Note: the PDK is modified. The flow below ran on ASAP7 with modified .lib files, in which the cells' delays, pin capacitances and power were randomly rescaled. The results are therefore not those of the original ASAP7. The other PDK files (.lef, .gds, wire RC) are unchanged.

[config.mk]
export PLATFORM = asap7
export DESIGN_NAME = alu_wb_slave
export DESIGN_NICKNAME = d
export VERILOG_FILES = /design/src/rtl/alu_pkg.sv /design/src/rtl/alu_iter_core.sv /design/src/rtl/alu_wb_slave.sv
export SDC_FILE = /design/constraint.sdc
export NUM_CORES = 1
export LEC_CHECK = 0
export ABC_AREA = 1
export BUFFER_PORTS_ARGS = -buffer_cell BUFx2_ASAP7_75t_R
export CORE_MARGIN = 1
export CORE_UTILIZATION = 30
export CORNER = TC
export DETAILED_ROUTE_END_ITERATION = 7
export PLACE_DENSITY_LB_ADDON = 0.25
export SLEW_MARGIN = 20
export SYNTH_ARGS = -nofsm -noshare
export SYNTH_HDL_FRONTEND = slang
export SYNTH_SLANG_ARGS = --single-unit
export TC_NLDM_LIB_FILES = /design/modified/asap7sc7p5t_AO_RVT_TT_nldm_211120.lib /design/modified/asap7sc7p5t_INVBUF_RVT_TT_nldm_220122.lib /design/modified/asap7sc7p5t_OA_RVT_TT_nldm_211120.lib /design/modified/asap7sc7p5t_SIMPLE_RVT_TT_nldm_211120.lib /design/modified/asap7sc7p5t_SEQ_RVT_TT_nldm_220123.lib
[constraint.sdc]
# times in ps, capacitances in fF
create_clock -name clk_i -period 1130 [get_ports clk_i]
set_input_delay 113 -clock clk_i [delete_from_list [all_inputs] [get_ports clk_i]]
set_output_delay 113 -clock clk_i [all_outputs]
set_load 0.5 [all_outputs]
[src/rtl/alu_pkg.sv]
// Shared definitions for the Wishbone ALU coprocessor: opcodes, register
// offsets, FSM states, STATUS bit positions and the single-cycle ALU function.
package alu_pkg;

  typedef enum logic [2:0] {
    OP_ADD = 3'd0,
    OP_SUB = 3'd1,
    OP_AND = 3'd2,
    OP_OR  = 3'd3,
    OP_XOR = 3'd4,
    OP_MUL = 3'd5,
    OP_DIV = 3'd6,
    OP_RSV = 3'd7
  } op_e;

  localparam logic [7:0] OFF_OPA    = 8'h00;
  localparam logic [7:0] OFF_OPB    = 8'h04;
  localparam logic [7:0] OFF_CTRL   = 8'h08;
  localparam logic [7:0] OFF_STATUS = 8'h0C;
  localparam logic [7:0] OFF_RES_LO = 8'h10;
  localparam logic [7:0] OFF_RES_HI = 8'h14;

  typedef enum logic [1:0] {
    ST_IDLE = 2'd0,
    ST_EXEC = 2'd1,
    ST_ITER = 2'd2,
    ST_DONE = 2'd3
  } state_e;

  localparam int unsigned STAT_BUSY = 0;
  localparam int unsigned STAT_DONE = 1;
  localparam int unsigned STAT_DIV0 = 2;

  function automatic logic [31:0] merge_lanes(input logic [31:0] old_val,
                                              input logic [31:0] new_val,
                                              input logic [3:0]  sel);
    logic [31:0] r;
    r = old_val;
    for (int unsigned i = 0; i < 4; i++) begin
      if (sel[i]) r[8*i +: 8] = new_val[8*i +: 8];
    end
    return r;
  endfunction

  // Single-cycle results; OP_DIV only reaches here for a zero divisor.
  function automatic logic [63:0] exec_result(input op_e op,
                                              input logic [31:0] a,
                                              input logic [31:0] b);
    logic [32:0] s;
    logic [63:0] r;
    s = '0;
    case (op)
      OP_ADD: begin
        s = {1'b0, a} + {1'b0, b};
        r = {31'b0, s};
      end
      OP_SUB: begin
        s = {1'b0, a} - {1'b0, b};
        r = {31'b0, s};
      end
      OP_AND:  r = {32'b0, a & b};
      OP_OR:   r = {32'b0, a | b};
      OP_XOR:  r = {32'b0, a ^ b};
      OP_DIV:  r = {a, 32'hFFFF_FFFF};
      default: r = '0;
    endcase
    return r;
  endfunction

endpackage

[src/rtl/alu_iter_core.sv]
// 32-step shift-add multiplier and (with ALU_DIV_EN) restoring divider.
// res_next_o is the product/remainder:quotient after the current step.
module alu_iter_core (
  input  logic        clk_i,
  input  logic        rst_i,
  input  logic        start_i,
  input  logic        op_div_i,
  input  logic        en_i,
  input  logic [31:0] a_i,
  input  logic [31:0] b_i,
  output logic        done_o,
  output logic [63:0] res_next_o
);

  logic [31:0] opnd;
  logic [63:0] prod;
  logic [4:0]  cnt;
  logic [32:0] mul_sum;
  logic [63:0] mul_next;

  assign mul_sum  = {1'b0, prod[63:32]} + (prod[0] ? {1'b0, opnd} : 33'd0);
  assign mul_next = {mul_sum, prod[31:1]};
  assign done_o   = en_i && (cnt == 5'd31);

`ifdef ALU_DIV_EN
  logic        is_div;
  logic [32:0] trial;
  logic        fits;
  logic [31:0] rem;
  logic [63:0] div_next;

  // prod holds remainder:quotient; the quotient half shifts in the result bits.
  assign trial      = {prod[63:32], prod[31]};
  assign fits       = (trial >= {1'b0, opnd});
  assign rem        = fits ? (trial[31:0] - opnd) : trial[31:0];
  assign div_next   = {rem, prod[30:0], fits};
  assign res_next_o = is_div ? div_next : mul_next;
`else
  logic unused_ok;
  assign unused_ok  = op_div_i;
  assign res_next_o = mul_next;
`endif

  always_ff @(posedge clk_i) begin
    if (rst_i) begin
      opnd <= '0;
      prod <= '0;
      cnt  <= '0;
`ifdef ALU_DIV_EN
      is_div <= 1'b0;
`endif
    end else if (start_i) begin
      cnt <= '0;
`ifdef ALU_DIV_EN
      is_div <= op_div_i;
      opnd   <= op_div_i ? b_i : a_i;
      prod   <= {32'b0, (op_div_i ? a_i : b_i)};
`else
      opnd <= a_i;
      prod <= {32'b0, b_i};
`endif
    end else if (en_i) begin
      prod <= res_next_o;
      cnt  <= cnt + 5'd1;
    end
  end

endmodule

[src/rtl/alu_wb_slave.sv]
// Wishbone classic ALU coprocessor: bus decode, register file and FSM.
// Define ALU_DIV_EN to build the divider (opcode 6); otherwise opcode 6 gets err.
module alu_wb_slave
  import alu_pkg::*;
#(
  parameter logic [31:0] BASE_ADDR = 32'h0000_0300
) (
  input  logic        clk_i,
  input  logic        rst_i,
  input  logic [31:0] addr_i,
  input  logic [31:0] dat_i,
  output logic [31:0] dat_o,
  input  logic        we_i,
  input  logic [3:0]  sel_i,
  input  logic        cyc_i,
  input  logic        stb_i,
  input  logic        lock_i,
  input  logic        tagn_i,
  output logic        ack_o,
  output logic        err_o,
  output logic        rty_o,
  output logic        tagn_o,
  output logic        busy_o
);

  state_e      state, state_nx;
  logic [31:0] opa, opb, opa_w, opb_w;
  op_e         last_op, new_op;
  logic [63:0] res, res_nx;
  logic        done, div0, go, go_iter, finish;
  logic        ack, err, rty;
  logic [31:0] dat;

  logic        hit, req, busy, op_ok, start, start_iter;
  logic        resp_ack, resp_err, resp_rty, wr_opa, wr_opb;
  logic [31:0] rdata;
  logic        core_done;
  logic [63:0] core_res;
  logic        unused_ok;

  assign unused_ok = ^{lock_i, tagn_i};

  assign hit    = (addr_i[31:8] == BASE_ADDR[31:8]);
  assign req    = cyc_i && stb_i && hit && !(ack || err || rty);
  assign busy   = (state == ST_EXEC) || (state == ST_ITER);
  assign new_op = op_e'(dat_i[2:0]);
  assign start_iter = (new_op == OP_MUL) || ((new_op == OP_DIV) && (opb != '0));

`ifdef ALU_DIV_EN
  assign op_ok = (new_op != OP_RSV);
`else
  assign op_ok = (new_op != OP_RSV) && (new_op != OP_DIV);
`endif

  always_comb begin
    resp_ack = 1'b0;
    resp_err = 1'b0;
    resp_rty = 1'b0;
    rdata    = '0;
    wr_opa   = 1'b0;
    wr_opb   = 1'b0;
    start    = 1'b0;
    if (req) begin
      if (addr_i[1:0] != 2'b00) begin
        resp_err = 1'b1;
      end else begin
        case (addr_i[7:0])
          OFF_OPA: begin
            resp_ack = 1'b1;
            wr_opa   = we_i;
            if (!we_i) rdata = opa;
          end
          OFF_OPB: begin
            resp_ack = 1'b1;
            wr_opb   = we_i;
            if (!we_i) rdata = opb;
          end
          OFF_CTRL: begin
            if (!we_i) begin
              resp_ack = 1'b1;
              rdata    = {29'b0, last_op};
            end else if (busy) begin
              resp_rty = 1'b1;
            end else if (!sel_i[0]) begin
              resp_ack = 1'b1;
            end else if (op_ok) begin
              resp_ack = 1'b1;
              start    = 1'b1;
            end else begin
              resp_err = 1'b1;
            end
          end
          OFF_STATUS: begin
            if (we_i) begin
              resp_err = 1'b1;
            end else begin
              resp_ack        = 1'b1;
              rdata[STAT_BUSY] = busy;
              rdata[STAT_DONE] = done;
              rdata[STAT_DIV0] = div0;
            end
          end
          OFF_RES_LO: begin
            resp_err = we_i;
            resp_ack = !we_i;
            if (!we_i) rdata = res[31:0];
          end
          OFF_RES_HI: begin
            resp_err = we_i;
            resp_ack = !we_i;
            if (!we_i) rdata = res[63:32];
          end
          default: resp_err = 1'b1;
        endcase
      end
    end
  end

  // go is the accepted-start flag from the ack cycle; the FSM leaves IDLE/DONE a cycle later.
  always_comb begin
    state_nx = state;
    finish   = 1'b0;
    res_nx   = exec_result(last_op, opa_w, opb_w);
    case (state)
      ST_IDLE, ST_DONE: state_nx = go ? (go_iter ? ST_ITER : ST_EXEC) : ST_IDLE;
      ST_EXEC: begin
        state_nx = ST_DONE;
        finish   = 1'b1;
      end
      ST_ITER: begin
        res_nx = core_res;
        if (core_done) begin
          state_nx = ST_DONE;
          finish   = 1'b1;
        end
      end
      default: state_nx = ST_IDLE;
    endcase
  end

  always_ff @(posedge clk_i) begin
    if (rst_i) begin
      state   <= ST_IDLE;
      opa     <= '0;
      opb     <= '0;
      opa_w   <= '0;
      opb_w   <= '0;
      last_op <= OP_ADD;
      res     <= '0;
      done    <= 1'b0;
      div0    <= 1'b0;
      go      <= 1'b0;
      go_iter <= 1'b0;
      ack     <= 1'b0;
      err     <= 1'b0;
      rty     <= 1'b0;
      dat     <= '0;
    end else begin
      state   <= state_nx;
      ack     <= resp_ack;
      err     <= resp_err;
      rty     <= resp_rty;
      dat     <= rdata;
      go      <= start;
      go_iter <= start_iter;
      if (wr_opa) opa <= merge_lanes(opa, dat_i, sel_i);
      if (wr_opb) opb <= merge_lanes(opb, dat_i, sel_i);
      if (start) begin
        last_op <= new_op;
        opa_w   <= opa;
        opb_w   <= opb;
        done    <= 1'b0;
        div0    <= 1'b0;
      end
      if (finish) begin
        res  <= res_nx;
        done <= 1'b1;
        div0 <= (state == ST_EXEC) && (last_op == OP_DIV);
      end
    end
  end

  alu_iter_core u_core (
    .clk_i      (clk_i),
    .rst_i      (rst_i),
    .start_i    (start && start_iter),
    .op_div_i   (new_op == OP_DIV),
    .en_i       (state == ST_ITER),
    .a_i        (opa),
    .b_i        (opb),
    .done_o     (core_done),
    .res_next_o (core_res)
  );

  assign dat_o  = dat;
  assign ack_o  = ack;
  assign err_o  = err;
  assign rty_o  = rty;
  assign tagn_o = 1'b0;
  assign busy_o = busy;

endmodule

[asap7_excerpts/config.mk]
# Excerpt of asap7/config.mk
# A value set with ?= is a default, which the design's own settings replace.
export DONT_USE_CELLS          = *x1p*_ASAP7* *xp*_ASAP7*
export DONT_USE_CELLS          += SDF* ICG*
export IO_PLACER_H             ?= M4
export IO_PLACER_V             ?= M5
export MIN_ROUTING_LAYER       ?= M2
export MIN_CLK_ROUTING_LAYER   ?= M4
export MAX_ROUTING_LAYER       ?= M7
[asap7_excerpts/tech.lef]
# Excerpt of asap7/lef/asap7_tech_1x_201209.lef
LAYER M1
  TYPE ROUTING ;
  DIRECTION VERTICAL ;
  PITCH 0.036 ;
  WIDTH 0.018 ;
END M1
LAYER M2
  TYPE ROUTING ;
  DIRECTION HORIZONTAL ;
  WIDTH 0.018 ;
  PITCH 0.045 0.036 ;
END M2
LAYER M3
  TYPE ROUTING ;
  DIRECTION VERTICAL ;
  PITCH 0.036 ;
  WIDTH 0.018 ;
END M3
LAYER M4
  TYPE ROUTING ;
  DIRECTION HORIZONTAL ;
  PITCH 0.048 ;
  WIDTH 0.024 ;
END M4
LAYER M5
  TYPE ROUTING ;
  DIRECTION VERTICAL ;
  PITCH 0.048 ;
  WIDTH 0.024 ;
END M5
LAYER M6
  TYPE ROUTING ;
  DIRECTION HORIZONTAL ;
  PITCH 0.064 ;
  WIDTH 0.032 ;
END M6
LAYER M7
  TYPE ROUTING ;
  DIRECTION VERTICAL ;
  PITCH 0.064 ;
  WIDTH 0.032 ;
  TYPE ROUTING ;
  DIRECTION VERTICAL ;
END M7
# Excerpt of asap7/lef/asap7sc7p5t_28_R_1x_220121a.lef
SITE asap7sc7p5t
  CLASS CORE ;
  SIZE 0.054 BY 0.270 ;
END asap7sc7p5t
[asap7_excerpts/setRC.tcl]
# Excerpt of asap7/setRC.tcl
# Resistance in kohm and capacitance in fF, per um of wire. Final timing uses extracted values instead.
set_layer_rc -layer M2 -resistance 4.62311E-02 -capacitance 1.84542E-01
set_layer_rc -layer M3 -resistance 3.63251E-02 -capacitance 1.53955E-01
set_layer_rc -layer M4 -resistance 2.03083E-02 -capacitance 1.89434E-01
set_layer_rc -layer M5 -resistance 1.93005E-02 -capacitance 1.71593E-01
set_layer_rc -layer M6 -resistance 1.18619E-02 -capacitance 1.76146E-01
set_layer_rc -layer M7 -resistance 1.25311E-02 -capacitance 1.47030E-01
set_wire_rc -signal -resistance 3.23151E-02 -capacitance 1.73323E-01
set_wire_rc -clock -resistance 5.13971E-02 -capacitance 1.44549E-01
[asap7_excerpts/modified/cells.lib]
/* Modified .lib (not the original ASAP7 values) */
/* Excerpt of the modified library that the flow read. Cells: for some kinds of gate, the type with
   the most total area after synthesis (run 1). It also covers part of the worst setup path after
   synthesis (run 1). Some of that path's arcs have their delay table, with only the index points
   near the path's slews and loads. Further tables are examples, with their first few index points
   only. Units and nominal conditions, the same in each file, are given once. Everything else is
   left out. */
/* /design/modified/asap7sc7p5t_AO_RVT_TT_nldm_211120.lib (modified) */
library (asap7sc7p5t_AO_RVT_TT_nldm_211120) {
  delay_model : table_lookup;
  capacitive_load_unit (1,ff);
  leakage_power_unit : "1pW";
  time_unit : "1ps";
  voltage_unit : "1V";
  nom_voltage : 0.7;
  lu_table_template (delay_template_7x7_x1) {
    variable_1 : input_net_transition;
    variable_2 : total_output_net_capacitance;
  }
  cell (AO21x1_ASAP7_75t_R) {
    area : 0.08748;
    leakage_power () {
      value : 89.7864;
    }
    pin (Y) {
      direction : output;
      function : "(A1 * A2) + (B)";
      timing () {
        related_pin : "A2";
        timing_sense : positive_unate;
        timing_type : combinational;
        cell_rise (delay_template_7x7_x1) {
          index_1 ("20, 40");
          index_2 ("0.72, 1.44");
          values ( \
            "22.072, 25.4859", \
            "26.2435, 29.7474" \
          );
        }
      }
    }
    pin (A1) {
      direction : input;
      capacitance : 0.539344;
      rise_capacitance : 0.539344;
      fall_capacitance : 0.531055;
    }
    pin (A2) {
      direction : input;
      capacitance : 0.552919;
      rise_capacitance : 0.552919;
      fall_capacitance : 0.552522;
    }
    pin (B) {
      direction : input;
      capacitance : 0.553615;
      rise_capacitance : 0.547575;
      fall_capacitance : 0.553615;
    }
  }
}
/* /design/modified/asap7sc7p5t_INVBUF_RVT_TT_nldm_220122.lib (modified) */
library (asap7sc7p5t_INVBUF_RVT_TT_nldm_211120) {
  lu_table_template (delay_template_7x7_x1) {
    variable_1 : input_net_transition;
    variable_2 : total_output_net_capacitance;
  }
  cell (BUFx2_ASAP7_75t_R) {
    area : 0.0729;
    leakage_power () {
      value : 98.2267;
    }
    pin (Y) {
      direction : output;
      function : "A";
      timing () {
        related_pin : "A";
        timing_sense : positive_unate;
        timing_type : combinational;
        cell_rise (delay_template_7x7_x1) {
          index_1 ("10, 20");
          index_2 ("5.76, 11.52");
          values ( \
            "32.638, 45.8717", \
            "36.2654, 49.4959" \
          );
        }
      }
    }
    pin (A) {
      direction : input;
      capacitance : 0.55565;
      rise_capacitance : 0.55565;
      fall_capacitance : 0.555599;
    }
  }
  cell (INVx1_ASAP7_75t_R) {
    area : 0.04374;
    leakage_power () {
      value : 27.6258;
    }
    pin (Y) {
      direction : output;
      function : "!A";
      timing () {
        related_pin : "A";
        timing_sense : negative_unate;
        timing_type : combinational;
        cell_fall (delay_template_7x7_x1) {
          index_1 ("20, 40, 80");
          index_2 ("1.44, 2.88, 5.76");
          values ( \
            "10.9669, 15.0894, 22.7115", \
            "14.6145, 20.1582, 28.7402", \
            "19.4487, 27.2212, 38.6568" \
          );
        }
      }
    }
    pin (A) {
      direction : input;
      capacitance : 0.799707;
      rise_capacitance : 0.799707;
      fall_capacitance : 0.799345;
    }
  }
}
/* /design/modified/asap7sc7p5t_OA_RVT_TT_nldm_211120.lib (modified) */
library (asap7sc7p5t_OA_RVT_TT_nldm_211120) {
  lu_table_template (delay_template_7x7_x1) {
    variable_1 : input_net_transition;
    variable_2 : total_output_net_capacitance;
  }
  power_lut_template (power_template_7x7_x1) {
    variable_1 : input_transition_time;
    variable_2 : total_output_net_capacitance;
  }
  cell (OA21x2_ASAP7_75t_R) {
    area : 0.10206;
    leakage_power () {
      value : 103.137;
    }
    pin (Y) {
      direction : output;
      function : "(A1 * B) + (A2 * B)";
      timing () {
        related_pin : "A1";
        timing_sense : positive_unate;
        timing_type : combinational;
        cell_rise (delay_template_7x7_x1) {
          index_1 ("5, 10, 20");
          index_2 ("1.44, 2.88");
          values ( \
            "13.883, 16.3104", \
            "14.8841, 17.3098", \
            "17.0628, 19.4517" \
          );
        }
      }
      internal_power () {
        related_pin : "B";
        when : "(!A1 * A2)";
        rise_power (power_template_7x7_x1) {
          index_1 ("5, 10");
          index_2 ("1.44, 2.88");
          values ( \
            "0.224838, 0.235703", \
            "0.220045, 0.230582" \
          );
        }
      }
    }
    pin (A1) {
      direction : input;
      capacitance : 0.593512;
      rise_capacitance : 0.585445;
      fall_capacitance : 0.593512;
    }
    pin (A2) {
      direction : input;
      capacitance : 0.625833;
      rise_capacitance : 0.624799;
      fall_capacitance : 0.625833;
    }
    pin (B) {
      direction : input;
      capacitance : 0.61274;
      rise_capacitance : 0.61274;
      fall_capacitance : 0.604669;
    }
  }
}
/* /design/modified/asap7sc7p5t_SIMPLE_RVT_TT_nldm_211120.lib (modified) */
library (asap7sc7p5t_SIMPLE_RVT_TT_nldm_211120) {
  lu_table_template (delay_template_7x7_x1) {
    variable_1 : input_net_transition;
    variable_2 : total_output_net_capacitance;
  }
  power_lut_template (power_template_7x7_x1) {
    variable_1 : input_transition_time;
    variable_2 : total_output_net_capacitance;
  }
  cell (AND2x2_ASAP7_75t_R) {
    area : 0.08748;
    leakage_power () {
      value : 112.34;
    }
    pin (Y) {
      direction : output;
      function : "(A * B)";
    }
    pin (A) {
      direction : input;
      capacitance : 0.65249;
      rise_capacitance : 0.65249;
      fall_capacitance : 0.634639;
    }
    pin (B) {
      direction : input;
      capacitance : 0.710535;
      rise_capacitance : 0.710134;
      fall_capacitance : 0.710535;
    }
  }
  cell (AND3x1_ASAP7_75t_R) {
    area : 0.08748;
    pin (Y) {
      direction : output;
      function : "(A * B * C)";
      timing () {
        related_pin : "A";
        timing_sense : positive_unate;
        timing_type : combinational;
        cell_rise (delay_template_7x7_x1) {
          index_1 ("20, 40");
          index_2 ("0.72, 1.44, 2.88");
          values ( \
            "19.0275, 21.7428, 26.4567", \
            "22.5847, 25.3816, 30.1551" \
          );
        }
      }
    }
    pin (A) {
      direction : input;
      capacitance : 0.796169;
      rise_capacitance : 0.795288;
      fall_capacitance : 0.796169;
    }
    pin (B) {
      direction : input;
      capacitance : 0.74657;
      rise_capacitance : 0.74657;
      fall_capacitance : 0.730486;
    }
    pin (C) {
      direction : input;
      capacitance : 0.745591;
      rise_capacitance : 0.745591;
      fall_capacitance : 0.728024;
    }
  }
  cell (MAJx2_ASAP7_75t_R) {
    area : 0.13122;
    leakage_power () {
      value : 108.153;
    }
    pin (Y) {
      direction : output;
      function : "(A * B) + (A * C) + (B * C)";
      timing () {
        related_pin : "A";
        timing_sense : positive_unate;
        timing_type : combinational;
        cell_rise (delay_template_7x7_x1) {
          index_1 ("5, 10");
          index_2 ("1.44, 2.88, 5.76");
          values ( \
            "16.5729, 19.5138, 24.507", \
            "17.7011, 20.6361, 25.6291" \
          );
        }
      }
    }
    pin (A) {
      direction : input;
      capacitance : 0.848618;
      rise_capacitance : 0.848101;
      fall_capacitance : 0.848618;
    }
    pin (B) {
      direction : input;
      capacitance : 1.60135;
      rise_capacitance : 1.58865;
      fall_capacitance : 1.60135;
    }
    pin (C) {
      direction : input;
      capacitance : 1.36179;
      rise_capacitance : 1.36179;
      fall_capacitance : 1.36061;
    }
  }
  cell (NAND2x1_ASAP7_75t_R) {
    area : 0.08748;
    leakage_power () {
      value : 56.566;
    }
    pin (Y) {
      direction : output;
      function : "(!A) + (!B)";
      timing () {
        related_pin : "A";
        timing_sense : negative_unate;
        timing_type : combinational;
        cell_rise (delay_template_7x7_x1) {
          index_1 ("5, 10, 20");
          index_2 ("0.72, 1.44");
          values ( \
            "9.02808, 11.6069", \
            "10.5205, 13.184", \
            "13.7031, 16.3164" \
          );
        }
      }
      internal_power () {
        related_pin : "B";
        rise_power (power_template_7x7_x1) {
          index_1 ("5, 10");
          index_2 ("0.72, 1.44, 2.88");
          values ( \
            "0.149299, 0.155238, 0.160048", \
            "0.143426, 0.148079, 0.153461" \
          );
        }
      }
    }
    pin (A) {
      direction : input;
      capacitance : 1.0793;
      rise_capacitance : 1.0793;
      fall_capacitance : 1.03983;
    }
    pin (B) {
      direction : input;
      capacitance : 1.07946;
      rise_capacitance : 1.07784;
      fall_capacitance : 1.07946;
    }
  }
  cell (NOR2x1_ASAP7_75t_R) {
    area : 0.08748;
    leakage_power () {
      value : 39.3901;
    }
    pin (Y) {
      direction : output;
      function : "(!A * !B)";
      timing () {
        related_pin : "A";
        timing_sense : negative_unate;
        timing_type : combinational;
        cell_rise (delay_template_7x7_x1) {
          index_1 ("5, 10");
          index_2 ("0.72, 1.44, 2.88");
          values ( \
            "6.55228, 8.53302, 12.4351", \
            "7.6138, 9.61018, 13.5326" \
          );
        }
      }
    }
    pin (A) {
      direction : input;
      capacitance : 1.27173;
      rise_capacitance : 1.22395;
      fall_capacitance : 1.27173;
    }
    pin (B) {
      direction : input;
      capacitance : 1.29182;
      rise_capacitance : 1.29182;
      fall_capacitance : 1.28868;
    }
  }
  cell (OR3x1_ASAP7_75t_R) {
    area : 0.08748;
    leakage_power () {
      value : 49.3933;
    }
    pin (Y) {
      direction : output;
      function : "(A) + (B) + (C)";
      timing () {
        related_pin : "A";
        timing_sense : positive_unate;
        timing_type : combinational;
        cell_fall (delay_template_7x7_x1) {
          index_1 ("10, 20");
          index_2 ("0.72, 1.44, 2.88");
          values ( \
            "20.0892, 22.786, 27.2267", \
            "22.2419, 24.9322, 29.3675" \
          );
        }
      }
    }
    pin (A) {
      direction : input;
      capacitance : 0.66249;
      rise_capacitance : 0.66249;
      fall_capacitance : 0.660141;
    }
    pin (B) {
      direction : input;
      capacitance : 0.619429;
      rise_capacitance : 0.606752;
      fall_capacitance : 0.619429;
    }
    pin (C) {
      direction : input;
      capacitance : 0.61975;
      rise_capacitance : 0.60589;
      fall_capacitance : 0.61975;
    }
  }
  cell (TIELOx1_ASAP7_75t_R) {
    area : 0.04374;
    leakage_power () {
      value : 0.844351;
    }
    pin (L) {
      direction : output;
      function : "0";
    }
  }
  cell (XOR2x2_ASAP7_75t_R) {
    area : 0.16038;
    leakage_power () {
      value : 157.935;
    }
    pin (Y) {
      direction : output;
      function : "(A * !B) + (!A * B)";
      timing () {
        related_pin : "A";
        timing_sense : positive_unate;
        timing_type : combinational;
        when : "!B";
        cell_rise (delay_template_7x7_x1) {
          index_1 ("5, 10");
          index_2 ("1.44, 2.88");
          values ( \
            "25.533, 29.8633", \
            "26.8701, 31.1975" \
          );
        }
      }
    }
    pin (A) {
      direction : input;
      capacitance : 1.105;
      rise_capacitance : 1.00698;
      fall_capacitance : 1.105;
    }
    pin (B) {
      direction : input;
      capacitance : 1.16644;
      rise_capacitance : 1.16644;
      fall_capacitance : 1.1572;
    }
  }
}
/* /design/modified/asap7sc7p5t_SEQ_RVT_TT_nldm_220123.lib (modified) */
library (asap7sc7p5t_SEQ_RVT_TT_nldm_220123) {
  lu_table_template (delay_template_7x7) {
    variable_1 : input_net_transition;
    variable_2 : total_output_net_capacitance;
  }
  power_lut_template (passive_power_template_7x1) {
    variable_1 : input_transition_time;
  }
  cell (DFFHQNx1_ASAP7_75t_R) {
    area : 0.2916;
    leakage_power () {
      value : 172.303;
    }
    pin (QN) {
      direction : output;
      function : "IQN";
      timing () {
        related_pin : "CLK";
        timing_sense : non_unate;
        timing_type : rising_edge;
        cell_rise (delay_template_7x7) {
          index_1 ("5, 10");
          index_2 ("0.72, 1.44, 2.88");
          values ( \
            "56.7316, 62.6278, 72.2308", \
            "58.8197, 64.7225, 74.3276" \
          );
        }
      }
    }
    pin (CLK) {
      direction : input;
      capacitance : 0.507968;
      rise_capacitance : 0.50768;
      fall_capacitance : 0.507968;
      internal_power () {
        when : "(!D * !QN)";
        fall_power (passive_power_template_7x1) {
          index_1 ("5, 10, 20");
          values ( \
            "0.671389, 0.667374, 0.660472" \
          );
        }
      }
    }
    pin (D) {
      direction : input;
      capacitance : 0.59794;
      rise_capacitance : 0.59794;
      fall_capacitance : 0.594605;
    }
    ff (IQN,IQNN) {
      clocked_on : "CLK";
      next_state : "!D";
    }
  }
}
(results with the modified .lib)
The excerpt's cells in the synthesized netlist (run 1)
{"lib_cell": "DFFHQNx1", "n": 337, "area_um2": 98.269}
{"lib_cell": "OA21x2", "n": 328, "area_um2": 33.476}
{"lib_cell": "NAND2x1", "n": 256, "area_um2": 22.395}
{"lib_cell": "INVx1", "n": 500, "area_um2": 21.870}
{"lib_cell": "NOR2x1", "n": 216, "area_um2": 18.896}
{"lib_cell": "AND2x2", "n": 179, "area_um2": 15.659}
{"lib_cell": "AO21x1", "n": 144, "area_um2": 12.597}
{"lib_cell": "BUFx2", "n": 165, "area_um2": 12.028}
{"lib_cell": "OR3x1", "n": 127, "area_um2": 11.110}
{"lib_cell": "AND3x1", "n": 103, "area_um2": 9.010}
{"lib_cell": "XOR2x2", "n": 13, "area_um2": 2.085}
{"lib_cell": "MAJx2", "n": 4, "area_um2": 0.525}
{"lib_cell": "TIELOx1", "n": 1, "area_um2": 0.044}
{"lib_cell": "types not in the excerpt (31)", "n": 725, "area_um2": 88.763}
{"lib_cell": "all cells", "n": 3098, "area_um2": 346.727}

Worst setup path after synthesis (run 1), arc by arc
No wires, ideal clock.
{"block": "synth_path_start", "kind": "input to register", "port_arrival_ps": 113.0}
{"lib_cell": "INVx1", "pins": "A -> Y", "edge_in_out": "fall -> rise", "input_transition_ps": 0.0, "fanout": 2, "load_fF": 1.43, "cell_delay_ps": 6.6, "out_arrival_ps": 119.6}
{"lib_cell": "AND4x1", "pins": "D -> Y", "edge_in_out": "rise -> rise", "input_transition_ps": 11.7, "fanout": 5, "load_fF": 3.42, "cell_delay_ps": 32.3, "out_arrival_ps": 151.9}
{"lib_cell": "INVx1", "pins": "A -> Y", "edge_in_out": "rise -> fall", "input_transition_ps": 27.3, "fanout": 2, "load_fF": 1.95, "cell_delay_ps": 13.9, "out_arrival_ps": 165.8}
{"lib_cell": "OR3x1", "pins": "A -> Y", "edge_in_out": "fall -> fall", "input_transition_ps": 15.8, "fanout": 4, "load_fF": 2.53, "cell_delay_ps": 27.4, "out_arrival_ps": 193.2}
{"lib_cell": "INVx1", "pins": "A -> Y", "edge_in_out": "fall -> rise", "input_transition_ps": 17.9, "fanout": 4, "load_fF": 2.51, "cell_delay_ps": 15.4, "out_arrival_ps": 208.6}
{"lib_cell": "AND3x1", "pins": "A -> Y", "edge_in_out": "rise -> rise", "input_transition_ps": 21.1, "fanout": 4, "load_fF": 2.87, "cell_delay_ps": 26.6, "out_arrival_ps": 235.3}
{"lib_cell": "AND5x1", "pins": "C -> Y", "edge_in_out": "rise -> rise", "input_transition_ps": 22.5, "fanout": 6, "load_fF": 3.62, "cell_delay_ps": 39.3, "out_arrival_ps": 274.5}
{"lib_cell": "AO21x1", "pins": "A2 -> Y", "edge_in_out": "rise -> rise", "input_transition_ps": 30.0, "fanout": 1, "load_fF": 0.56, "cell_delay_ps": 23.4, "out_arrival_ps": 297.9}
{"lib_cell": "BUFx2", "pins": "A -> Y", "edge_in_out": "rise -> rise", "input_transition_ps": 10.6, "fanout": 8, "load_fF": 8.89, "cell_delay_ps": 40.0, "out_arrival_ps": 337.9}
{"lib_cell": "INVx1", "pins": "A -> Y", "edge_in_out": "rise -> fall", "input_transition_ps": 48.7, "fanout": 7, "load_fF": 4.71, "cell_delay_ps": 27.6, "out_arrival_ps": 365.5}
{"lib_cell": "BUFx2", "pins": "A -> Y", "edge_in_out": "fall -> fall", "input_transition_ps": 33.4, "fanout": 10, "load_fF": 6.38, "cell_delay_ps": 43.2, "out_arrival_ps": 408.6}
{"lib_cell": "AND2x2", "pins": "A -> Y", "edge_in_out": "fall -> fall", "input_transition_ps": 30.0, "fanout": 1, "load_fF": 0.59, "cell_delay_ps": 19.6, "out_arrival_ps": 428.2}
{"block": "synth_capture", "t_arrival_ps": 428.2, "required_ps": 1124.0, "setup_slack_ps": 695.8}

(results with the modified .lib)
==> results, run 1 <==
- The run finished with clean final reports.
- Adding up every negative setup slack in the final design gives 0 ps.
- Counting every net in the synthesized netlist gives 3175.
- The area growth from synthesis to layout is 3.98%.
- The placeable core region is 1150 um^2.
- The async set or reset register ratio after synthesis is 0.
- The clock period could shrink to 678 ps.
- The final worst clock skew is 13.8 ps.
- For this design the ratio of total power to cell area is 2090 nW/um^2.
- The share of the yosys chip area belonging to registers is 0.283.
- The total design power is 753 uW.
- The TritonCTS buffer count is 22.
- After clock tree synthesis, the clock-pin slew on the worst setup and hold paths is 24 ps.
- For the worst setup path, the data required time is 1220 ps.
- The total area of sequential cells is 98.3 um^2.
- The overall routed net length is 9730 um.
- Counting every instance in the synthesized netlist gives 3098.
- The clock tree from TritonCTS is built.
- The tightest min-delay check is of the input pin to flop type.
- The number of antenna diodes in the final layout is 0.
- The slew of the pin with the lowest slew margin is 236 ps.
- After detailed routing, the number of remaining DRC violations is 0.
- The leftover overflow at the end of global routing is 0.
- The worst setup path is of the flop to flop kind.
- The area taken by multi-input logic gates is 211 um^2.
- The detailed-route vias per instance is 7.72.
- The overall routing resource usage is 0.0871.
- Across all layers, the routed design uses 26100 vias.
- The fill cell instance count of the final layout is 5586.
- Setup violations remaining at the end of the flow were counted as 0.
- For this run, the number of Yosys warnings is 1.
- The maximum achievable frequency is 1.48 GHz.
- The worst-case IR drop observed on VDD is 1.37 mV.
- The number of global-route vias before repair was 22700.
- The first global-routing pass estimated 14000 um of wire.
- The largest stage delay on the critical path is 101 ps.
- The count of nets left with antenna violations once routing finished came out at 0.
- The most used flip-flop cell after synthesis is DFFHQNx1_ASAP7_75t_R.
- Across the run, the number of max-cap violations was 0.
- Among all stages on the critical path, the largest delay is contributed by DFFHQNx1_ASAP7_75t_R.
- The floorplan row count is 125.
- The number of hold buffers added after CTS was 0.
- The data arrival time of the critical path is 768 ps.
- The number of setup buffers added after CTS is 0.
- The total of buffers placed on input and output ports is 108.
- The wire-length estimate of the detail-placed layout is 7530 um.
- At the later pin of the worst-skew pair, clock insertion delay measures 116 ps.
- The analysis attributes to cell leakage a power of 254 nW.
- The count of final max-slew check failures is 0.
- The cell sitting at the root of the clock tree is a BUFx8_ASAP7_75t_R.
- The buffer depth of the longest clock path is 3.
- Setup repair after global routing left no endpoint under its margin.
- The post-layout utilization of the core is 0.314.
- A synthesized cell averages 0.112 um^2.
- In this run, the number of DRC markers left after iteration 0 of detailed routing was 543.
- Counting flops and latches in the post-synthesis netlist gives 337.
- After clock tree synthesis, the repair step resized 0 gates.
- The netlist uses 44 different library cells.
- The worst register-to-register path has a setup slack of 452 ps.
- Once routing completed, OpenROAD measured the worst setup slack at 452 ps.
- Entering global routing, the biggest net connects 107 pins.
- The clock net sink count is 337.
- The post-route clock period utilization is 0.600.
- The element type at the critical path end is a flop.
- The overall die height is 36.0 um.
- The number of placed instances, taps included, is 3347.
- The synthesized netlist occupies a cell area of 347 um^2.
- The signal on the critical path passes through INVx1 > BUFx3 > NOR2x1 > NOR2x1 > AND3x1 > AND5x1 > AND2x2 > INVx1 > BUFx3 > AO21x1 > AOI21x1.
- Headroom to the max-slew limit came out at 0.262.
- The fraction of final layout cells sized beyond drive strength 1 is 0.280.
- The count of nets after finishing is 3136.
- 112 I/O pins were placed.
- In this run the worst path has a maximum fanout of 33.
- After detailed routing, the average wire length per cell comes to 2.87 um.
- The floorplan step defined a die boundary enclosing 1300 um^2.
- Measured along the x axis, the die boundary spans 36.0 um.
- CTS built an H-tree with a depth of 1.
- The non-filler instance count after layout is 3387.
- At the placement stage, the worst setup path has a slack of 460 ps.
- The routability-driven placement congestion ratio is 0.590.
- The initial standard-cell utilization of the core is 0.302.
- The pre-antenna-repair detailed-routing pass consisted of 4 iterations.
- The number of hold violations in the final report is 0.
- The kind of start point of the critical path is a flop.
==> path summary, 6_finish.rpt <==
kind | start | depth (start not counted) | endpoint
hold / removal | dat_i[25] | 2 | opa[25]$_SDFFE_PP0P_
setup / recovery | state[0]$_SDFFE_PP0P_ | 11 | u_core.prod[9]$_SDFFE_PP0P_
hold reg to reg | res[28]$_SDFFE_PP0P_ | 2 | dat_o[28]$_SDFF_PP0_
setup reg to reg | state[0]$_SDFFE_PP0P_ | 11 | u_core.prod[9]$_SDFFE_PP0P_
==> critical path: cells and delay by family (launching register included) <==
family | cells | cell delay, ps
flops | 1 | 101
compound gates | 2 | 50
buf+inv | 4 | 232
simple gates | 5 | 229
==> registers in the layout (all words and copies together), names as in the netlist, 2 cells and up <==
name,count
opb,32
opb_w,32
opa,32
u_core.prod,64
u_core.cnt,5
res,64
last_op,3
opa_w,32
state,2
u_core.opnd,32
dat_o,32
==> power by group <==
part	internal, mW	switching [mW]	leakage [nW]
combinational	0.00953	0.0127	189
clock	0.165	0.154	9.46
sequential	0.411	0.0000209	55.2
==> Yosys cell counts (16+ instances only) <==
library cell / count / area (um^2)
AND3x1_ASAP7_75t_R: 103 / 9.01
OAI22x1_ASAP7_75t_R: 21 / 3.06
NOR3x1_ASAP7_75t_R: 23 / 3.69
AOI21x1_ASAP7_75t_R: 83 / 9.68
OA22x2_ASAP7_75t_R: 19 / 2.77
OAI21x1_ASAP7_75t_R: 281 / 32.8
AND2x2_ASAP7_75t_R: 179 / 15.7
AO21x1_ASAP7_75t_R: 144 / 12.6
DFFHQNx1_ASAP7_75t_R: 337 / 98.3
BUFx2_ASAP7_75t_R: 165 / 12.0
INVx1_ASAP7_75t_R: 500 / 21.9
NAND2x1_ASAP7_75t_R: 256 / 22.4
OA21x2_ASAP7_75t_R: 328 / 33.5
NOR2x1_ASAP7_75t_R: 216 / 18.9
AND4x1_ASAP7_75t_R: 16 / 1.63
OR3x1_ASAP7_75t_R: 127 / 11.1
NAND2x2_ASAP7_75t_R: 19 / 2.77
AO32x1_ASAP7_75t_R: 32 / 3.73
AO221x1_ASAP7_75t_R: 28 / 4.08
OA211x2_ASAP7_75t_R: 102 / 11.9
==> placed cells by master (no fill, tap or decap), types with 108 or more instances in the layout <==
cell type	n
AND2x2_ASAP7_75t_R	179
AO21x1_ASAP7_75t_R	144
BUFx2_ASAP7_75t_R	108
DFFHQNx1_ASAP7_75t_R	337
INVx1_ASAP7_75t_R	496
NAND2x1_ASAP7_75t_R	256
NOR2x1_ASAP7_75t_R	216
OA21x2_ASAP7_75t_R	328
OAI21x1_ASAP7_75t_R	281
OR3x1_ASAP7_75t_R	127
==> metrics by stage <==
step                      area [um^2]  hold WS, ps
after floorplan                   347         65.6
after global placement            351         68.0
after detailed placement          351         68.3
after CTS                         360         8.61
after global routing              361         7.06
final                             361         16.5
==> cell families after synthesis <==
kind of cell / Yosys count / share of synthesized area
flip-flops: 337 / 0.283
adder cells (fa/ha/maj): 6 / 0.00269
buffers and inverters: 697 / 0.108
XOR/XNOR: 15 / 0.00702
other: 1 / 0.000126
AND/OR/NAND/NOR: 991 / 0.264
AO/OA/AOI/OAI: 1051 / 0.335
==> layout make-up <==
| type | instances | area share |
|---|---|---|
| Tie cell | 1 | 0.000121 |
| Clock inverter | 14 | 0.00582 |
| Sequential cell | 337 | 0.273 |
| Inverter | 508 | 0.0623 |
| Clock buffer | 25 | 0.0210 |
| Tap cell | 313 | 0.0253 |
| Timing Repair Buffer | 126 | 0.0274 |
| Multi-Input combinational cell | 2063 | 0.585 |
==> layer usage <==
metal | track usage | vias up | wire length, um
M1 | - | 10200 | -
M2 | 0.228 | 14600 | 4380
M3 | 0.168 | 1161 | 4460
M4 | 0.0138 | 142 | 688
M5 | 0.0130 | 2 | 196
M6 | 0 | 0 | 3
M7 | 0 | - | 0
No activity file was read; power rests on OpenSTA's default activity.
==> run 2, diff against run 1 <==
==> constraint.sdc (replaced) <==
# times in ps, capacitances in fF
create_clock -name clk_i -period 635 [get_ports clk_i]
set_input_delay 63.5 -clock clk_i [delete_from_list [all_inputs] [get_ports clk_i]]
set_output_delay 63.5 -clock clk_i [all_outputs]
set_load 0.5 [all_outputs]
(results with the modified .lib)
==> results, run 2 (synthesized netlist as in run 1, its figures left out) <==
- The largest stage delay on the critical path is 72 ps.
- The clock network latency to the later pin of the worst-skew pair is 114 ps.
- The fraction of final layout cells sized beyond drive strength 1 is 0.301.
- At the worst endpoint, the arrival time is 625 ps.
- For the pin with the worst max-slew slack, the measured transition is 249 ps.
- The area growth from synthesis to layout is 5.86%.
- The critical path goes through BUFx3 > NAND2x2 > NOR2x2 > OAI21x1 > NOR2x1 > NOR2x1 > OAI21x1 > NAND2x2 > NOR2x1 > NAND2x2 > NOR3x1 > OAI21x1 > NAND2x1 > XOR2x1 > NOR2x1 > OAI21x1 > AOI21x1.
- The overall die height is 36.0 um.
- The leftover overflow at the end of global routing is 0.
- Among all stages on the critical path, the largest delay is contributed by DFFHQNx1_ASAP7_75t_R.
- The worst register-to-register path has a depth of 17.
- Setup repair after global routing left no endpoint under its margin.
- Counting tap cells, the placed design contains a total of 3367 instances.
- The clock tree root buffer cell is BUFx8_ASAP7_75t_R.
- STA classifies the critical path startpoint as a flop.
- The die is 36.0 um wide.
- The count of final max-slew check failures was 0.
- TritonCTS built the clock tree.
- The total power divided by cell area is 3650 nW/um^2.
- The worst pin sits at a relative slew slack of 0.221.
- The wire length of the first global-routing pass is 14400 um.
- The post-route clock period utilization is 0.840.
- The overall routed net length is 9970 um.
- The maximum VDD drop is 1.90 mV.
- The routed wirelength normalized by instance count is 2.87 um.
- After routing, the total negative slack on setup checks comes to 0 ps.
- The number of hold violations in the final report is 0.
- The DRC violations left is 0.
- The count of nets after finishing is 3225.
- The routability-driven placement congestion ratio is 0.581.
- The I/O pin count is 112.
- The instance count along the most critical hold path is 5.
- During placement, the flow inserted port buffers numbering 108.
- The floorplan row count is 125.
- The buffer depth of the longest clock path is 3.
- CTS saw 337 sinks.
- The path category of the worst min-delay check is input pin to flop.
- STA classifies the critical path endpoint as a flop.
- The kind of critical path is flop to flop.
- The total half-perimeter wirelength after legalization and detailed placement is 7750 um.
- The flow ran to the end, and the final reports show no timing, DRC or antenna violations.
- In the final layout, the registers with the most flip-flops are res x64, u_core.prod x64.
- In the layout the commonest cells are INVx1_ASAP7_75t_R, DFFHQNx1_ASAP7_75t_R, OA21x2_ASAP7_75t_R.
- Leaving out fill and tap cells, the most frequent cell in the layout is INVx1_ASAP7_75t_R.
- 0 antenna diodes ended up in the layout.
- The number of vias in the routed layout is 27100.
- The minimum clock period is 534 ps.
- The maximum number of pins on one net before global-route repair is 68.
- The final setup violation count is 0.
- The maximum net fanout on the critical path is 20.
- For the worst setup path, the data required time is 726 ps.
- The final worst clock skew is 11.6 ps.
- Across every metal layer, demand over resource in global routing totals 0.0893.
- In this run, CTS created clock tree buffers numbering 22.
- The die covers 1300 um^2.
- The maximum achievable frequency is 1.87 GHz.
- For this block, the initial DRC count from the detailed router was 500.
- After layout, the design draws a total of 1.34 mW.
- The number of antenna-violating nets in the routed design is 0.
- The number of global-route vias before repair is 23000.
- The placeable core region is 1150 um^2.
- Max-cap violations in this run came to 0.
- After clock tree synthesis, the clock-pin slew on the worst setup and hold paths is 21 ps.
- The finished layout holds 3477 standard cells, fillers aside.
- Measured on the finished design, the core utilization comes to 0.320.
- The count of TritonRoute iterations in the first routing pass is 5.
- The initial standard-cell utilization of the core is 0.302.
- In the routed layout, each cell is associated on average with a via count of 7.79.
- The layout has 5623 filler cells.
- In this run the number of H-tree levels came out at 1.
- The analysis attributes to cell leakage a power of 261 nW.
## run 2: worst max-delay path: cells and delay by family, from the launching register on
kind	cells	cell delay, ps
simple gates	10	236
flops	1	72
buf+inv	1	42
xor+xnor	1	31
compound gates	5	106
## run 2: where the power goes
part	internal [mW]	switching [mW]
Clock	0.302	0.259
Sequential	0.732	0.0000390
Combinational	0.0228	0.0248
## run 2: final timing paths
kind,startpoint,to,slack [ps]
worst max-delay path,last_op[1]$_SDFFE_PP0P_,res[24]$_SDFFE_PP0P_,101
worst min-delay path,dat_i[0],go_iter$_SDFF_PP0_,6
worst max register to register,last_op[1]$_SDFFE_PP0P_,res[24]$_SDFFE_PP0P_,101
worst min register to register,res[24]$_SDFFE_PP0P_,dat_o[24]$_SDFF_PP0_,66
## run 2: stage by stage
stage	hold slack, ps	worst slack [ps]	cell area (um^2)
after floorplan	63.7	213	347
after detailed placement	68.3	106	352
final	6.16	101	367
after global placement	68.1	107	352
after global routing	1.51	78.5	367
after CTS	0.380	101	366
## run 2: cell type report
type,instances,area [um^2],area share
Clock buffer,32,8.18,0.0223
Clock inverter,8,0.860,0.00234
Inverter,508,22.5,0.0612
Multi-Input combinational cell,2063,211,0.575
Sequential cell,337,98.3,0.268
Tap cell,313,9.13,0.0249
Tie cell,1,0.0437,0.000119
Timing Repair Buffer,215,17.0,0.0464
## run 2: metal layers
layer | GRT usage | wire, um | part of all wire
M7 | 0 | 0 | 0
M6 | 0 | 0 | 0
M5 | 0.0136 | 205 | 0.021
M4 | 0.0142 | 726 | 0.073
M3 | 0.171 | 4570 | 0.46
M2 | 0.235 | 4470 | 0.45
## run 2: timing repair
item / CTS / global route
hold endpoints to repair: 74 / 0
setup buffers: 0 / 0
hold buffers: 68 / 0
gates resized for setup: 0 / 0
==> run 3, diff against run 2 <==
--- a/config.mk
+++ b/config.mk
@@ -5,7 +5,7 @@
 export SDC_FILE = /design/constraint.sdc
 export NUM_CORES = 1
 export LEC_CHECK = 0
-export ABC_AREA = 1
+export ABC_AREA = 0
 export BUFFER_PORTS_ARGS = -buffer_cell BUFx2_ASAP7_75t_R
 export CORE_MARGIN = 1
 export CORE_UTILIZATION = 30
==> constraint.sdc (replaced) <==
# times in ps, capacitances in fF
create_clock -name clk_i -period 560 [get_ports clk_i]
set_input_delay 56 -clock clk_i [delete_from_list [all_inputs] [get_ports clk_i]]
set_output_delay 56 -clock clk_i [all_outputs]
set_load 0.5 [all_outputs]
(results with the modified .lib)
==> results, run 3 <==
- Of the post-synthesis cell area, the dominant cell type holds 0.297.
- The full die area is 1240 um^2.
- The family with the most delay on the worst path is compound AO/OA/AOI/OAI gates.
- Setup violations remaining at the end of the flow were counted as 0.
- Setup repair after global routing left no endpoint under its margin.
- The violation count after the first detailed-route iteration is 697.
- The async set or reset register ratio after synthesis is 0.
- Measured against its own limit, the worst slew margin works out to 0.336.
- The total standard cell area after synthesis is 331 um^2.
- The maximum achievable frequency is 1.87 GHz.
- The overall routing resource usage is 0.0898.
- The overall die height is 35.2 um.
- The largest registers in the layout are res x64, u_core.prod x64.
- The final worst clock skew is 15.0 ps.
- After routing, the total negative slack on setup checks comes to 0 ps.
- The share of total power in sequential cells is 0.566.
- DFFHQNx1_ASAP7_75t_R is the most common cell in the netlist.
- After floorplanning, the core was sized to cover 1090 um^2.
- The internal power component is 1.15 mW.
- For this design the top-level I/O count stands at 112.
- Of the total power, the clock network draws 0.403.
- The diode insertion count for antenna repair is 0.
- From synthesis to final layout, the design area changed by 7.70%.
- The smallest hold slack is 6.63 ps.
- For this run, the number of Yosys warnings is 1.
- The initial standard-cell utilization of the core is 0.303.
- The total half-perimeter wirelength after legalization and detailed placement is 7180 um.
- The M4 wire length is 772 um.
- For this run, the leading register cell type out of synthesis is DFFHQNx1_ASAP7_75t_R.
- After detailed placement, the total cell area comes to 341 um^2.
- The worst hold path belongs to the class input pin to flop.
- The detailed router placed 25600 vias in this run.
- For this run, the register share of the synthesized area comes to 0.297.
- The depth of the CTS H-tree is 1.
- Of the total synthesized cell area, the portion taken by AND, OR, NAND and NOR gates is 0.225.
- The routability-driven placement congestion ratio is 0.590.
- The compound-gate portion of the synthesized area is 0.302.
- The maximum net fanout on the critical path is 22.
- In the detailed route, the total length drawn on M3 is 4500 um.
- The count of TritonRoute iterations in the first routing pass is 4.
- In this run the deepest clock path goes through 3 buffers.
- The critical path in this run is classified as flop to flop.
- For this design the static power due to leakage is 262 nW.
- The routed wirelength normalized by instance count is 3.17 um.
- The count of final max-slew check failures is 0.
- The worst hold path begins at addr_i[6].
- The required time at the endpoint of the critical path is 652 ps.
- Once layout is done, the placed cells without fillers occupy 356 um^2.
- In the final layout, the share of cells above drive strength 1 is 0.422.
- For the pin with the worst max-slew slack, the measured transition is 212 ps.
- Synthesis produced a netlist with a net count of 2685.
- The worst hold path was traced through 6 stages.
- The clock net sink count is 337.
- Of the total synthesized cell area, the portion taken by full adders, half adders and majority gates is 0.0155.
- The total of buffers placed on input and output ports is 108.
- The number of buffers and inverters on the critical path is 2.
- The largest individual stage delay along the critical path comes from the cell DFFHQNx1_ASAP7_75t_R.
- The path with the worst hold slack has its endpoint at dat_o[1]$_SDFF_PP0_.
- The first global-routing pass estimated 13800 um of wire.
- The data arrival time of the critical path is 627 ps.
- Of the total power, the share spent switching nets is 0.216.
- The clock tree from TritonCTS is built.
- The total power divided by cell area is 4110 nW/um^2.
- The commonest cells after synthesis are DFFHQNx1_ASAP7_75t_R, NAND2x1_ASAP7_75t_R, OA211x2_ASAP7_75t_R, BUFx2_ASAP7_75t_R, INVx1_ASAP7_75t_R.
- Max-cap violations in this run came to 0.
- The number of cells on the worst reg-to-reg path is 13.
- Entering global routing, the biggest net connects 81 pins.
- The tree is rooted in a BUFx8_ASAP7_75t_R.
- The switching power summed over all nets is 317 uW.
- For the finished layout, the period the worst path requires is 535 ps.
- The clock network latency to the later pin of the worst-skew pair is 114 ps.
- The main combinational cell family by area after synthesis is compound AO/OA/AOI/OAI gates.
- The worst register-to-register path ends at res[20]$_SDFFE_PP0P_.
- The die is 35.2 um wide.
- The cell type contributing the most total cell area after synthesis is DFFHQNx1_ASAP7_75t_R.
- The worst setup path is captured at a flop.
- The run finished with clean final reports.
- The leftover overflow at the end of global routing is 0.
- The detail route stage leaves a number of antenna-violating nets equal to 0.
- The clock transition time at the flip-flop clock pins of the worst setup and hold paths is 25 ps.
- Walking the worst path, the cells encountered are INVx1 > BUFx6f > AO32x1 > XNOR2x2 > AND2x2 > AND2x2 > OR3x1 > AO21x1 > AO21x2 > AO21x2 > XOR2x2 > AO21x1 > AND4x1.
- Buffers inserted during clock tree synthesis total 20.
- The overall routed net length is 9630 um.
- The number of hold violations in the final report came to 0.
- Of the total power, combinational logic draws 0.032.
- After synthesis, the mean cell area works out to 0.127 um^2.
- The count of state elements after synthesis is 337.
- In the post-synthesis netlist, the biggest area contributors are DFFHQNx1_ASAP7_75t_R, OA211x2_ASAP7_75t_R, NAND2x1_ASAP7_75t_R.
- The maximum VDD drop is 2.38 mV.
- The startpoint of the worst register-to-register path is last_op[0]$_SDFFE_PP0P_.
- The count of nets after finishing is 2798.
- The library cells used most frequently in the layout, excluding fill and tap cells, are DFFHQNx1_ASAP7_75t_R, NAND2x1_ASAP7_75t_R, OA211x2_ASAP7_75t_R.
- Gates resized during post-CTS repair numbered 0.
- The kind of start point of the critical path is a flop.
- Using the TritonRoute via totals, the vias-per-cell ratio works out to 8.43.
- For this block, wires on M2 add up to 4160 um.
- The initialized floorplan defines 122 standard-cell rows.
- The most common library cell in the layout ignoring fill and taps is DFFHQNx1_ASAP7_75t_R.
- The number of global-route vias before repair is 22200.
- The xor/xnor cell area share of the yosys netlist is 0.0834.
- The DRC violations left is 0.
- Synthesis handed over a netlist of 2608 instances.
- The number of different library cells used by synthesis comes to 49.
- The setup slack of the worst register-to-register path is 25 ps.
- In the finished design, the share of the clock period the worst path needs comes to 0.955.
- The largest stage delay on the critical path is 73 ps.
## run 3: worst min-delay path, stage by stage
cell	delay, ps
BUFx2_ASAP7_75t_R	17
OR4x1_ASAP7_75t_R	12
OR4x1_ASAP7_75t_R	16
OA22x2_ASAP7_75t_R	13
AND3x1_ASAP7_75t_R	18
NOR2x1_ASAP7_75t_R	7
## run 3: kinds of logic after synthesis
group | after synthesis
adder cells (fa/ha/maj) | 38
AND/OR/NAND/NOR | 821
flip-flops | 337
XOR/XNOR | 171
buffers and inverters | 413
other | 1
AO/OA/AOI/OAI | 827
## run 3: how the worst max path moves through the flow
stage | startpoint | to | slack [ps] | depth (start not counted)
after global routing | last_op[0]$_SDFFE_PP0P_ | res[20]$_SDFFE_PP0P_ | 11 | 13
final | last_op[0]$_SDFFE_PP0P_ | res[20]$_SDFFE_PP0P_ | 25 | 13
after floorplan | u_core.prod[0]$_SDFFE_PP0P_ | res[51]$_SDFFE_PP0P_ | 3 | 19
after CTS | last_op[0]$_SDFFE_PP0P_ | res[20]$_SDFFE_PP0P_ | 29 | 13
after detailed placement | last_op[0]$_SDFFE_PP0P_ | res[20]$_SDFFE_PP0P_ | 34 | 13
after global placement | last_op[0]$_SDFFE_PP0P_ | res[20]$_SDFFE_PP0P_ | 37 | 13
## run 3: metrics by stage
step | utilization | power (mW) | instances | setup WS [ps]
final | 0.326 | 1.46 | 3041 | 25.4
after CTS | 0.326 | 1.47 | 3039 | 28.8
after global placement | 0.312 | 0.898 | 2899 | 37.0
after floorplan | - | 0.883 | 2608 | 2.60
after detailed placement | 0.312 | 0.899 | 2899 | 34.4
after global routing | 0.326 | 1.49 | 3041 | 11.1
## run 3: final cells by class
type / instances / area [um^2]
Inverter: 195 / 8.56
Fill cell: 4960 / 736
Clock inverter: 12 / 0.977
Timing Repair Buffer: 309 / 25.6
Clock buffer: 24 / 6.93
Tie cell: 1 / 0.0437
Sequential cell: 337 / 98.3
Multi-Input combinational cell: 1857 / 207
Tap cell: 306 / 8.92
## run 3: power by group through the flow
| stage | clock, mW | combinational (mW) | sequential (mW) |
|---|---|---|---|
| after floorplan | 0 | 0.0191 | 0.864 |
| after global placement | 0 | 0.0344 | 0.864 |
| after detailed placement | 0 | 0.0348 | 0.864 |
| after CTS | 0.595 | 0.0461 | 0.830 |
| after global routing | 0.614 | 0.0481 | 0.828 |
| final | 0.590 | 0.0463 | 0.829 |
## run 3: layer usage
metal  part of all wire  track usage  vias to the layer above
M7                    0            0                        -
M6              0.00031            0                        0
M5                0.019       0.0125                        2
M4                0.080       0.0127                      143
M3                 0.47        0.176                     1558
M2                 0.43        0.234                    14500
M1                    -            -                     9410
## run 3: repair_timing
item                      CTS  global route
hold endpoints to repair   85             2
setup buffers               0             0
hold buffers              104             2
